File: src/rtl/stream_mux_pkg.sv
// ============================================================================
// stream_mux_pkg : shared mode encodings and channel-index helper
// Rev 1.0
// ============================================================================
`default_nettype none

package stream_mux_pkg;

  localparam logic MODE_FIXED = 1'b0;
  localparam logic MODE_RR    = 1'b1;

  // Index following idx in a ring of n channels.
  function automatic int wrap_inc(input int idx, input int n);
    return (idx == n - 1) ? 0 : idx + 1;
  endfunction

endpackage

`default_nettype wire

File: src/rtl/stream_mux_rr_pick.sv
// ============================================================================
// rr_pick : combinational rotate-priority encoder starting at base
// Rev 1.0
// ============================================================================
`default_nettype none

module rr_pick #(
  parameter int CHANNELS = 4,
  parameter int SEL_W    = $clog2(CHANNELS)
) (
  input  logic [CHANNELS-1:0] req,
  input  logic [SEL_W-1:0]    base,
  output logic                gnt_vld,
  output logic [SEL_W-1:0]    gnt_idx
);

  logic [2*CHANNELS-1:0] dbl;
  logic [CHANNELS-1:0]   rot;
  logic [SEL_W-1:0]      off;
  logic [SEL_W:0]        sum;

  assign dbl = {req, req};
  // Rotating the doubled vector puts channel base at bit 0.
  assign rot = CHANNELS'(dbl >> base);

  always_comb begin
    gnt_vld = |req;
    off     = '0;
    for (int k = CHANNELS - 1; k >= 0; k--) begin
      if (rot[k]) off = SEL_W'(k);
    end
    sum = {1'b0, base} + {1'b0, off};
    if (sum >= (SEL_W + 1)'(CHANNELS)) sum = sum - (SEL_W + 1)'(CHANNELS);
    gnt_idx = sum[SEL_W-1:0];
  end

endmodule

`default_nettype wire

File: src/rtl/stream_mux.sv
// ============================================================================
// stream_mux : N-channel registered mux, fixed-select or round-robin, valid/ready
// Rev 1.0
// ============================================================================
`default_nettype none

module stream_mux
  import stream_mux_pkg::*;
#(
  parameter int WIDTH    = 32,
  parameter int CHANNELS = 4,
  parameter int SEL_W    = $clog2(CHANNELS)
) (
  input  logic                      clk,
  input  logic                      rst_n,
  input  logic                      mode,
  input  logic [SEL_W-1:0]          sel,
  input  logic [CHANNELS-1:0]       in_valid,
  output logic [CHANNELS-1:0]       in_ready,
  input  logic [WIDTH*CHANNELS-1:0] in_data,
  output logic                      out_valid,
  input  logic                      out_ready,
  output logic [WIDTH-1:0]          out_data,
  output logic [SEL_W-1:0]          out_chan
);

  logic             space;
  logic             load;
  logic             fix_vld;
  logic             rr_vld;
  logic [SEL_W-1:0] rr_idx;
  logic             gnt_vld;
  logic [SEL_W-1:0] gnt_idx;
  logic [SEL_W-1:0] ptr;
  logic [WIDTH-1:0] sel_data;

  rr_pick #(
    .CHANNELS (CHANNELS),
    .SEL_W    (SEL_W)
  ) u_rr_pick (
    .req     (in_valid),
    .base    (ptr),
    .gnt_vld (rr_vld),
    .gnt_idx (rr_idx)
  );

  // An out-of-range sel matches no channel, so it simply yields no grant.
  always_comb begin
    fix_vld = 1'b0;
    for (int i = 0; i < CHANNELS; i++) begin
      if (sel == SEL_W'(i)) fix_vld = in_valid[i];
    end
  end

  assign gnt_vld = (mode == MODE_RR) ? rr_vld : fix_vld;
  assign gnt_idx = (mode == MODE_RR) ? rr_idx : sel;
  assign space   = !out_valid | out_ready;
  assign load    = space & gnt_vld;

  always_comb begin
    sel_data = '0;
    for (int i = 0; i < CHANNELS; i++) begin
      if (gnt_idx == SEL_W'(i)) sel_data = in_data[i*WIDTH +: WIDTH];
    end
  end

  for (genvar i = 0; i < CHANNELS; i++) begin : g_ready
    assign in_ready[i] = rst_n & load & (gnt_idx == SEL_W'(i));
  end

  always_ff @(posedge clk or negedge rst_n) begin
    if (!rst_n) begin
      out_valid <= 1'b0;
      out_data  <= '0;
      out_chan  <= '0;
      ptr       <= '0;
    end else if (load) begin
      out_valid <= 1'b1;
      out_data  <= sel_data;
      out_chan  <= gnt_idx;
      ptr       <= SEL_W'(wrap_inc(int'(gnt_idx), CHANNELS));
    end else if (out_ready) begin
      out_valid <= 1'b0;
    end
  end

endmodule

`default_nettype wire

File: config.mk
export PLATFORM = asap7
export DESIGN_NAME = stream_mux
export DESIGN_NICKNAME = d
export VERILOG_FILES = /design/src/rtl/stream_mux_pkg.sv /design/src/rtl/stream_mux_rr_pick.sv /design/src/rtl/stream_mux.sv
export SDC_FILE = /design/constraint.sdc
export NUM_CORES = 1
export LEC_CHECK = 0
export BUFFER_PORTS_ARGS = -buffer_cell BUFx4_ASAP7_75t_R
export CAP_MARGIN = 20
export CORE_MARGIN = 1.5
export CORE_UTILIZATION = 45
export CORNER = TC
export CTS_CLUSTER_DIAMETER = 30
export DETAILED_ROUTE_END_ITERATION = 16
export PLACE_DENSITY = 0.76
export SYNTH_ARGS = -nofsm -noshare
export SYNTH_HDL_FRONTEND = slang
export SYNTH_HIERARCHICAL = 1
export SYNTH_MINIMUM_KEEP_SIZE = 0
export SYNTH_SLANG_ARGS = --single-unit
File: constraint.sdc
# times in ps, capacitances in fF
create_clock -name clk -period 470 [get_ports clk]
set_clock_uncertainty 15 [all_clocks]
set_input_delay 94 -clock clk [delete_from_list [all_inputs] [get_ports clk]]
set_output_delay 94 -clock clk [all_outputs]
set_load 10 [all_outputs]
==> impl_metrics.yaml, run 1 <==
global_route:
  grt_pass1_vias: 4456
  grt_pass1_wl_mm: 2.31
  overflow: 0
  grt_start_max_net_pins: 66
  grt.total_usage_pct: 9.20
route:
  finalWirelength_mm: 1.52
  vias_per_cell: 7.27
  detail-route-antenna-nets: 0
  firstDrtPassIters: 4
  vias: 4736
  drt_iter0_drc: 93
  wire_per_inst_um: 2.33
  drc: 0
worst_setup_path:
  worstReg2RegEnd: "out_data[2]"
  rrSetupSlack_ps: 77
  cp.arrival_ps: 332
  start_kind: "flop"
  startpoint: "ptr[1]"
  ff2ff_path_depth: 10
  endpoint: "in_ready[1]"
  max_stage_delay_ps: 59
  end_kind: "output port"
  crit_path_top_delay_cell: "DFFASRHQNx1"
  crit_path_max_fanout: 7
  r2r_start: "ptr[0]"
  worstPathRequired_ps: 361
  cp_cell_sequence: "INVx1, NOR2x1, AO22x1, OA22x2, NAND2x2, OA21x2, AND4x1, BUFx4"
  path_class: "reg -> out"
clock_tree:
  numClockSinks: 37
  path_clk_slew_ps: 22
  cts-root-buf: "BUFx4"
  clk_latency_ps: 55
  holdBufCountCts: 0
  tritoncts: "done"
  clk_path_buf_depth: 2
  post_cts.repair.setup_buffers: 0
  cts_max_level: 2
  numCtsBuffers: 5
  post_cts_resized: 0
cells_and_area:
  most-common-layout-cells: "181 x BUFx4, 68 x OA21x2, 65 x OA211x2, 41 x INVx1"
  multi_input_area_um2: 32.1
  seq_area_um2: 14.0
  area_growth_pct: 35.3
  mostFrequentLayoutCell: "BUFx4"
  drive_above_1_share_pct: 70.2
  diodes: 0
  nets: 711
  fillers: 646
power_and_ir_drop:
  power.total_uw: 574
  p_per_area_nw_per_um2: 8010
  irDropWorstVdd_v: 0.00362
  leakagePower_uw: 0.0562
timing:
  min_period_ps: 441
  fin_setup_tns_ps: 0
  finalCritPeriodShare_pct: 93.9
  finalSetupViolCount: 0
  tightest_slew_ps: 118
  drv_slew: 0
  fmax_mhz: 2270
  rsz0062_at_grt: "false"
  maxSlewHeadroom_pct: 63.1
  hold_violations: 0
floorplanning:
  die_w_um: 13.8
  core.rowCount: 39
  coreArea_um2: 114
  pin_count: 177
  dieArea_um2: 192
  fp.dieH_um: 13.8
  start_util_pct: 46.5
logic_synthesis:
  syn_avg_cell_area_um2: 0.135
  synth_flop_cell: "DFFASRHQNx1"
  synth.distinct_cells: 33
  yosysWarnings: 33
  synth_top_area_cell: "DFFASRHQNx1"
  synthesis.area_um2: 52.9
  synth_area_leaders: "DFFASRHQNx1 27%, OA211x2 14%, AO211x2 14%"
  ys_seq_area_share_pct: 26.5
  yosysTopAreaCellShare_pct: 26.5
  netlist_instances: 391
  ys_ff_latch: 37
  async_flop_share_pct: 100
min_path:
  worstHoldPathType: "in -> async"
placed_design:
  gp_congestion: 0.553
  port_buffers: 176
  hpwl_mm: 1.12
outcome:
  outcome: "finished clean"
flow_run:
  maxCapViolCount: 0
## where the power goes
group | total (uW) | internal, uW | switching (uW)
clock | 58.0 | 28.5 | 29.6
sequential | 126 | 118 | 7.86
combinational | 390 | 183 | 208
total | 574 | 329 | 245
## worst min path at each step
stage | startpoint | end | cells past startpoint
after floorplan | ptr[0] | ptr[0] | 1
after global placement | ptr[0] | ptr[0] | 1
after detailed placement | ptr[0] | ptr[0] | 1
after CTS | out_ready | out_valid | 2
after global routing | out_ready | out_valid | 2
final | rst_n | out_chan[0] | 1
## synth_stat cells, types with 2 or more instances
| master | count |
|---|---|
| BUFx6f | 5 |
| OA22x2 | 2 |
| INVx1 | 41 |
| AOI22x1 | 2 |
| AND4x1 | 4 |
| DFFASRHQNx1 | 37 |
| INVx2 | 2 |
| BUFx2 | 30 |
| NOR2x1 | 3 |
| AO211x2 | 32 |
| OR3x1 | 3 |
| OA211x2 | 65 |
| OA21x2 | 68 |
| AO21x1 | 34 |
| BUFx3 | 5 |
| AOI21x1 | 2 |
| AO21x2 | 32 |
| BUFx12f | 5 |
| NAND2x1 | 3 |
| OAI21x1 | 3 |
## layout make-up
| cell class | instances | share of cell area (%) |
|---|---|---|
| tie cells | 37 | 2.26 |
| flip-flops and latches | 37 | 19.6 |
| well taps | 78 | 3.18 |
| inverters | 44 | 2.77 |
| repair buffers | 185 | 26.3 |
| multi-input cells | 263 | 44.8 |
| clock buffers | 7 | 1.06 |
## metal layers
| layer | wire, um | GRT usage (%) | vias up |
|---|---|---|---|
| M7 | 0 | 0 | - |
| M3 | 677 | 17.1 | 307 |
| M5 | 130 | 5.14 | 0 |
| M1 | - | - | 1771 |
| M4 | 169 | 4.41 | 112 |
| M6 | 0 | 0 | 0 |
| M2 | 538 | 18.7 | 2546 |
## through the flow
stage / instance area, um^2 / util (%) / std cells / setup slack (ps) / hold WS (ps)
finish: 71.6 / 63.0 / 651 / 28.6 / 33.0
global route: 71.6 / 63.0 / 651 / 16.6 / 35.6
CTS: 71.6 / 63.0 / 651 / 27.7 / 36.5
detailed placement: 70.9 / 62.3 / 644 / 54.4 / 42.1
global placement: 70.9 / 62.3 / 644 / 57.6 / 41.9
floorplan: 54.5 / - / 427 / 54.4 / 39.9
## worst max-delay path, delay by kind of cell (launching register included)
family	cells	cell delay [ps]
compound gates	3	83
buf+inv	2	68
simple gates	3	64
flops	1	59
## kinds of logic (layout without fill, tap and decap cells)
logic type	Yosys count	count (layout)	share of synthesized area, %
other cells	1	37	0.0826
buf+inv	90	236	12.8
flops	37	37	26.5
compound gates	244	244	56.9
simple gates	18	18	3.47
xor+xnor	1	1	0.303
## sequential cells by signal, summed over array words and instances, names as in the netlist
| signal | flops |
|---|---|
| out_chan | 2 |
| out_data | 32 |
| out_valid | 1 |
| ptr | 2 |
Note: power is estimated with default switching activity, not from simulation.
==> run 2: changes to the inputs <==
==> constraint.sdc (replaced) <==
# times in ps, capacitances in fF
create_clock -name clk -period 470 [get_ports clk]
set_clock_uncertainty 15 [all_clocks]
set_input_delay 47 -clock clk [delete_from_list [all_inputs] [get_ports clk]]
set_output_delay 47 -clock clk [all_outputs]
set_load 10 [all_outputs]
==> run 2 against run 1 <==
Against the previous run:
- register-to-register slack gained 6 ps
- worst hold slack lost 28 ps
- core utilization grew 0.41 points
- largest power group unchanged
- clock power grew 3%
==> impl_metrics.yaml, run 2 (same netlist as run 1, synthesis figures left out) <==
timing:
  fin_ws_ps: 24.0
  maxSlewHeadroom_pct: 68.2
  fin_setup_tns_ps: 0
  drv_slew: 0
  tightest_slew_ps: 102
  fmax_mhz: 2240
  finalCritPeriodShare_pct: 94.9
  rsz0062_at_grt: "false"
  hold_violations: 0
  finalSetupViolCount: 0
  min_period_ps: 446
min_path:
  worstHoldPathType: "in -> reg"
worst_setup_path:
  cp.arrival_ps: 384
  end_kind: "output port"
  crit_path_max_fanout: 45
  path_class: "reg -> out"
  start_kind: "flop"
  rrSetupSlack_ps: 83
  worstPathRequired_ps: 408
route:
  firstDrtPassIters: 4
  drt_iter0_drc: 160
  detail-route-antenna-nets: 0
  drc: 0
  wire_per_inst_um: 2.30
  finalWirelength_mm: 1.51
  vias_per_cell: 7.23
  vias: 4743
clock_tree:
  numCtsBuffers: 5
  clk_latency_ps: 56
  path_clk_slew_ps: 22
  clk_path_buf_depth: 2
  numClockSinks: 37
  cts_max_level: 2
  cts-root-buf: "BUFx4"
  tritoncts: "done"
floorplanning:
  pin_count: 177
  die_w_um: 13.8
  core.rowCount: 39
  start_util_pct: 46.5
  coreArea_um2: 114
  dieArea_um2: 192
  fp.dieH_um: 13.8
cells_and_area:
  seq_area_um2: 14.0
  area_growth_pct: 36.2
  fin_cells: 656
  fillers: 659
  top_register: "out_data"
  multi_input_area_um2: 32.1
  largest_reg_flops: 32
  nets: 716
  mostFrequentLayoutCell: "BUFx4"
  reg_top3: "out_data: 32 flops, out_chan: 2 flops, ptr: 2 flops"
  most-common-layout-cells: "181 x BUFx4, 68 x OA21x2, 65 x OA211x2, 41 x INVx1"
  utilization_pct: 63.4
  drive_above_1_share_pct: 70.4
  diodes: 0
global_route:
  grt.total_usage_pct: 9.33
  overflow: 0
  grt_pass1_vias: 4510
  grt_start_max_net_pins: 46
  grt_pass1_wl_mm: 2.34
placed_design:
  hpwl_mm: 1.14
  place_inst: 647
  port_buffers: 176
  pre_cts_ws_ps: 89.0
  gp_congestion: 0.572
outcome:
  outcome: "finished clean"
power_and_ir_drop:
  leakagePower_uw: 0.0567
  p_per_area_nw_per_um2: 8010
  irDropWorstVdd_v: 0.00428
  power.total_uw: 577
flow_run:
  maxCapViolCount: 0
==> run 2: cell types whose count changed in the layout (fill, tap and decap cells not counted) <==
cell    change
BUFx3       +2
BUFx2       +2
BUFx6f      +1
==> run 2: worst paths after layout <==
path                       startpoint  cells after the start            to
max                            ptr[1]                      9   in_ready[2]
min                         out_ready                      3     out_valid
max reg2reg                    ptr[0]                     10  out_data[17]
min reg2reg                    ptr[0]                      1        ptr[0]
max in group asynchronous       rst_n                      2  out_data[26]
min in group asynchronous       rst_n                      2  out_data[30]
==> run 2: where the power goes <==
group | switching (uW) | internal [uW]
Combinational | 208 | 184
Sequential | 7.66 | 118
Clock | 31.0 | 28.5
==> run 2: metal layers <==
layer  vias to the layer above  routed length, um  GRT usage [%]
M2                        2515                536           19.1
M7                           -                  0              0
M5                           0                131           5.20
M1                        1781                  -              -
M6                           0                  0              0
M4                         115                171           4.47
M3                         332                671           17.3
==> run 2: what timing repair did <==
action                    in CTS  in global routing
resized for setup              0                  0
hold endpoints to repair      38                  0
setup buffers                  0                  0
hold buffers                   2                  0
==> run 2: cell type report <==
type	count	area share, %
Clock buffer	7	1.05
Inverter	44	2.75
Multi-Input combinational cell	263	44.5
Sequential cell	37	19.5
Tap cell	78	3.16
Tie cell	37	2.25
Timing Repair Buffer	190	26.8
==> run 2: per-stage QoR <==
step / instance area [um^2] / hold WS, ps
3_5_place_dp: 71.2 / 43.5
4_1_cts: 72.1 / 4.77
3_3_place_gp: 71.2 / 41.9
6_report: 72.1 / 5.08
5_1_grt: 72.1 / 2.90
2_1_floorplan: 54.5 / 10.8
==> run 2: critical path, cell delays in order, from the launching register on <==
cell	delay [ps]
DFFASRHQNx1	59
INVx1	32
NOR2x1	15
AO22x1	28
OA22x2	28
NAND2x2	29
OAI21x1	25
BUFx6f	41
AND4x1	29
BUFx4	35
==> run 3: changes to the inputs <==
CORE_UTILIZATION = 40   (was 45)
PLACE_DENSITY = 0.68   (was 0.76)
SYNTH_HIERARCHICAL = unset   (was 1)
SYNTH_MINIMUM_KEEP_SIZE = unset   (was 0)
==> run 3 against run 2 <==
Against the previous run:
- register-to-register slack lost 43 ps
- synthesized area grew 10%
- design area grew 11%
- clock power shrank 2%
- worst hold slack lost 0.63 ps
- synthesized cell count grew 12%
- via count grew 17%
- global-route usage is essentially flat
- highest routed layer unchanged
- setup slack lost 15 ps
- combinational power grew 60%
==> impl_metrics.yaml, run 3 <==
outcome:
  outcome: "finished clean"
floorplanning:
  dieArea_um2: 227
  core.rowCount: 44
  fp.dieH_um: 15.1
  coreArea_um2: 143
  pin_count: 177
  start_util_pct: 40.8
  die_w_um: 15.1
logic_synthesis:
  ys_seq_area_share_pct: 24.0
  ys_ff_latch: 37
  netlist_instances: 438
  synth_common_cells: "59 x OA31x2, 45 x OA21x2, 43 x INVx1"
  async_flop_share_pct: 100
  yosysTopAreaCellShare_pct: 24.0
  synth_compound_area_share_pct: 43.8
  synth_comb_area_leader: "compound AO/OA/AOI/OAI gates"
  synth_area_leaders: "DFFASRHQNx1 24%, OA31x2 22%, OA21x2 7.9%"
  synth.distinct_cells: 33
  yosysWarnings: 1
  syn_avg_cell_area_um2: 0.133
  synthesis.area_um2: 58.4
  synth_flop_cell: "DFFASRHQNx1"
  yosysMostFrequentCell: "OA31x2"
  synthAdderAreaFrac_pct: 0
  yosys.area_share.simple_pct: 22.6
  synth_top_area_cell: "DFFASRHQNx1"
  synth-xor-area-share_pct: 0
worst_setup_path:
  end_kind: "output port"
  start_kind: "flop"
  crit_path_max_fanout: 11
  path_class: "reg -> out"
  worstPathRequired_ps: 408
  cp.arrival_ps: 399
route:
  firstDrtPassIters: 4
  finalWirelength_mm: 1.85
  wire_per_inst_um: 2.57
  drc: 0
  drt_iter0_drc: 156
  vias: 5532
  vias_per_cell: 7.69
  detail-route-antenna-nets: 0
global_route:
  grtUsagem4_pct: 3.08
  grt_pass1_wl_mm: 2.73
  grt.total_usage_pct: 9.38
  top_usage_layer: "M2"
  grt_start_max_net_pins: 47
  overflow: 0
  grt_pass1_vias: 5049
  use_m3_pct: 18.2
  grtUsagem2_pct: 21.1
clock_tree:
  numCtsBuffers: 5
  numClockSinks: 37
  clk_path_buf_depth: 2
  cts-root-buf: "BUFx4"
  cts_max_level: 2
  tritoncts: "done"
  clk_latency_ps: 58
  path_clk_slew_ps: 22
placed_design:
  place_area_um2: 78.0
  hpwl_mm: 1.40
  port_buffers: 176
  gp_congestion: 0.565
  place_inst: 704
power_and_ir_drop:
  internal_power_uw: 448
  pwr-share-seq_pct: 20.8
  switching_power_uw: 418
  p_sw_share_pct: 48.2
  leakagePower_uw: 0.0611
  p_clk_share_pct: 6.8
  p_per_area_nw_per_um2: 10900
  irDropWorstVdd_v: 0.00208
  p_comb_share_pct: 72.5
cells_and_area:
  finalInstanceArea_um2: 79.8
  most-common-layout-cells: "181 x BUFx4, 59 x OA31x2, 45 x OA21x2, 43 x INVx1, 42 x AND4x1"
  diodes: 0
  mostFrequentLayoutCell: "BUFx4"
  nets: 769
  largest_reg_flops: 32
  reg_top3: "out_data: 32 flops, out_chan: 2 flops, ptr: 2 flops"
  fin_cells: 719
  utilization_pct: 55.8
  top_register: "out_data"
  area_growth_pct: 36.6
  drive_above_1_share_pct: 53.4
timing:
  min_period_ps: 461
  finalCritPeriodShare_pct: 98.1
  tightest_slew_ps: 142
  whs_ps: 4.45
  maxSlewHeadroom_pct: 55.5
  fmax_mhz: 2170
  hold_violations: 0
  finalSetupViolCount: 0
  drv_slew: 0
min_path:
  worstHoldPathType: "in -> async"
flow_run:
  maxCapViolCount: 0
-- run 3: worst paths after layout --
check	start	to	slack (ps)	cells past startpoint
max	ptr[0]	in_ready[1]	9	9
min	rst_n	out_data[9]	4	2
max reg2reg	ptr[0]	out_data[18]	40	9
min reg2reg	out_chan[0]	out_chan[0]	55	2
max in group asynchronous	rst_n	out_data[16]	405	2
min in group clk	out_ready	out_valid	6	3
-- run 3: layout make-up --
cell class,count,area [um^2]
timing repair buffer,195,19.8
multi-input combinational,312,39.1
inverter,43,1.88
sequential,37,14.0
tie,37,1.62
tap,88,2.57
clock buffer,7,0.758
fill,751,63.3
-- run 3: per-layer routing --
| metal | vias up | share of wire, % | wire, um |
|---|---|---|---|
| M1 | 2024 | - | - |
| M2 | 2988 | 37 | 682 |
| M3 | 424 | 46 | 847 |
| M4 | 96 | 12 | 215 |
| M5 | 0 | 5.5 | 101 |
| M6 | 0 | 0 | 0 |
| M7 | - | 0 | 0 |
-- run 3: repair_timing --
| action | CTS | global route |
|---|---|---|
| hold buffers | 1 | 0 |
| hold endpoints to repair | 37 | 0 |
| pin swaps | 0 | 3 |
| setup endpoints to repair | 4 | 4 |
| cloned | 0 | 1 |
| setup buffers | 3 | 3 |
| gates resized for setup | 1 | 2 |
-- run 3: logic make-up (layout without fill, tap and decap cells) --
logic type,after synthesis,in the layout
buffers and inverters,89,245
other,1,37
AO/OA/AOI/OAI,173,174
flip-flops,37,37
AND/OR/NAND/NOR,138,138
-- run 3: worst max-delay path, stage by stage (launching register included) --
cell	delay, ps
DFFASRHQNx1	76
BUFx3	30
AND2x2	20
AO221x1	40
NAND2x1	27
BUFx6f	26
AND3x1	25
OA21x2	31
OA211x2	29
BUFx4	35
-- run 3: power groups by stage --
stage	registers [uW]	clock network, uW	logic (uW)
after floorplan	177	0	488
after global placement	182	0	608
after detailed placement	183	0	611
after CTS	180	60.4	617
after global routing	183	63.2	647
final	180	58.6	627
-- run 3: stage by stage --
| step | worst slack [ps] | setup TNS, ps | power (uW) |
|---|---|---|---|
| floorplan | 60.8 | 0 | 666 |
| global placement | 41.0 | 0 | 791 |
| detailed placement | 36.2 | 0 | 794 |
| CTS | 7.35 | 0 | 857 |
| global route | -1.08 | -1.75 | 893 |
| finish | 8.87 | 0 | 866 |
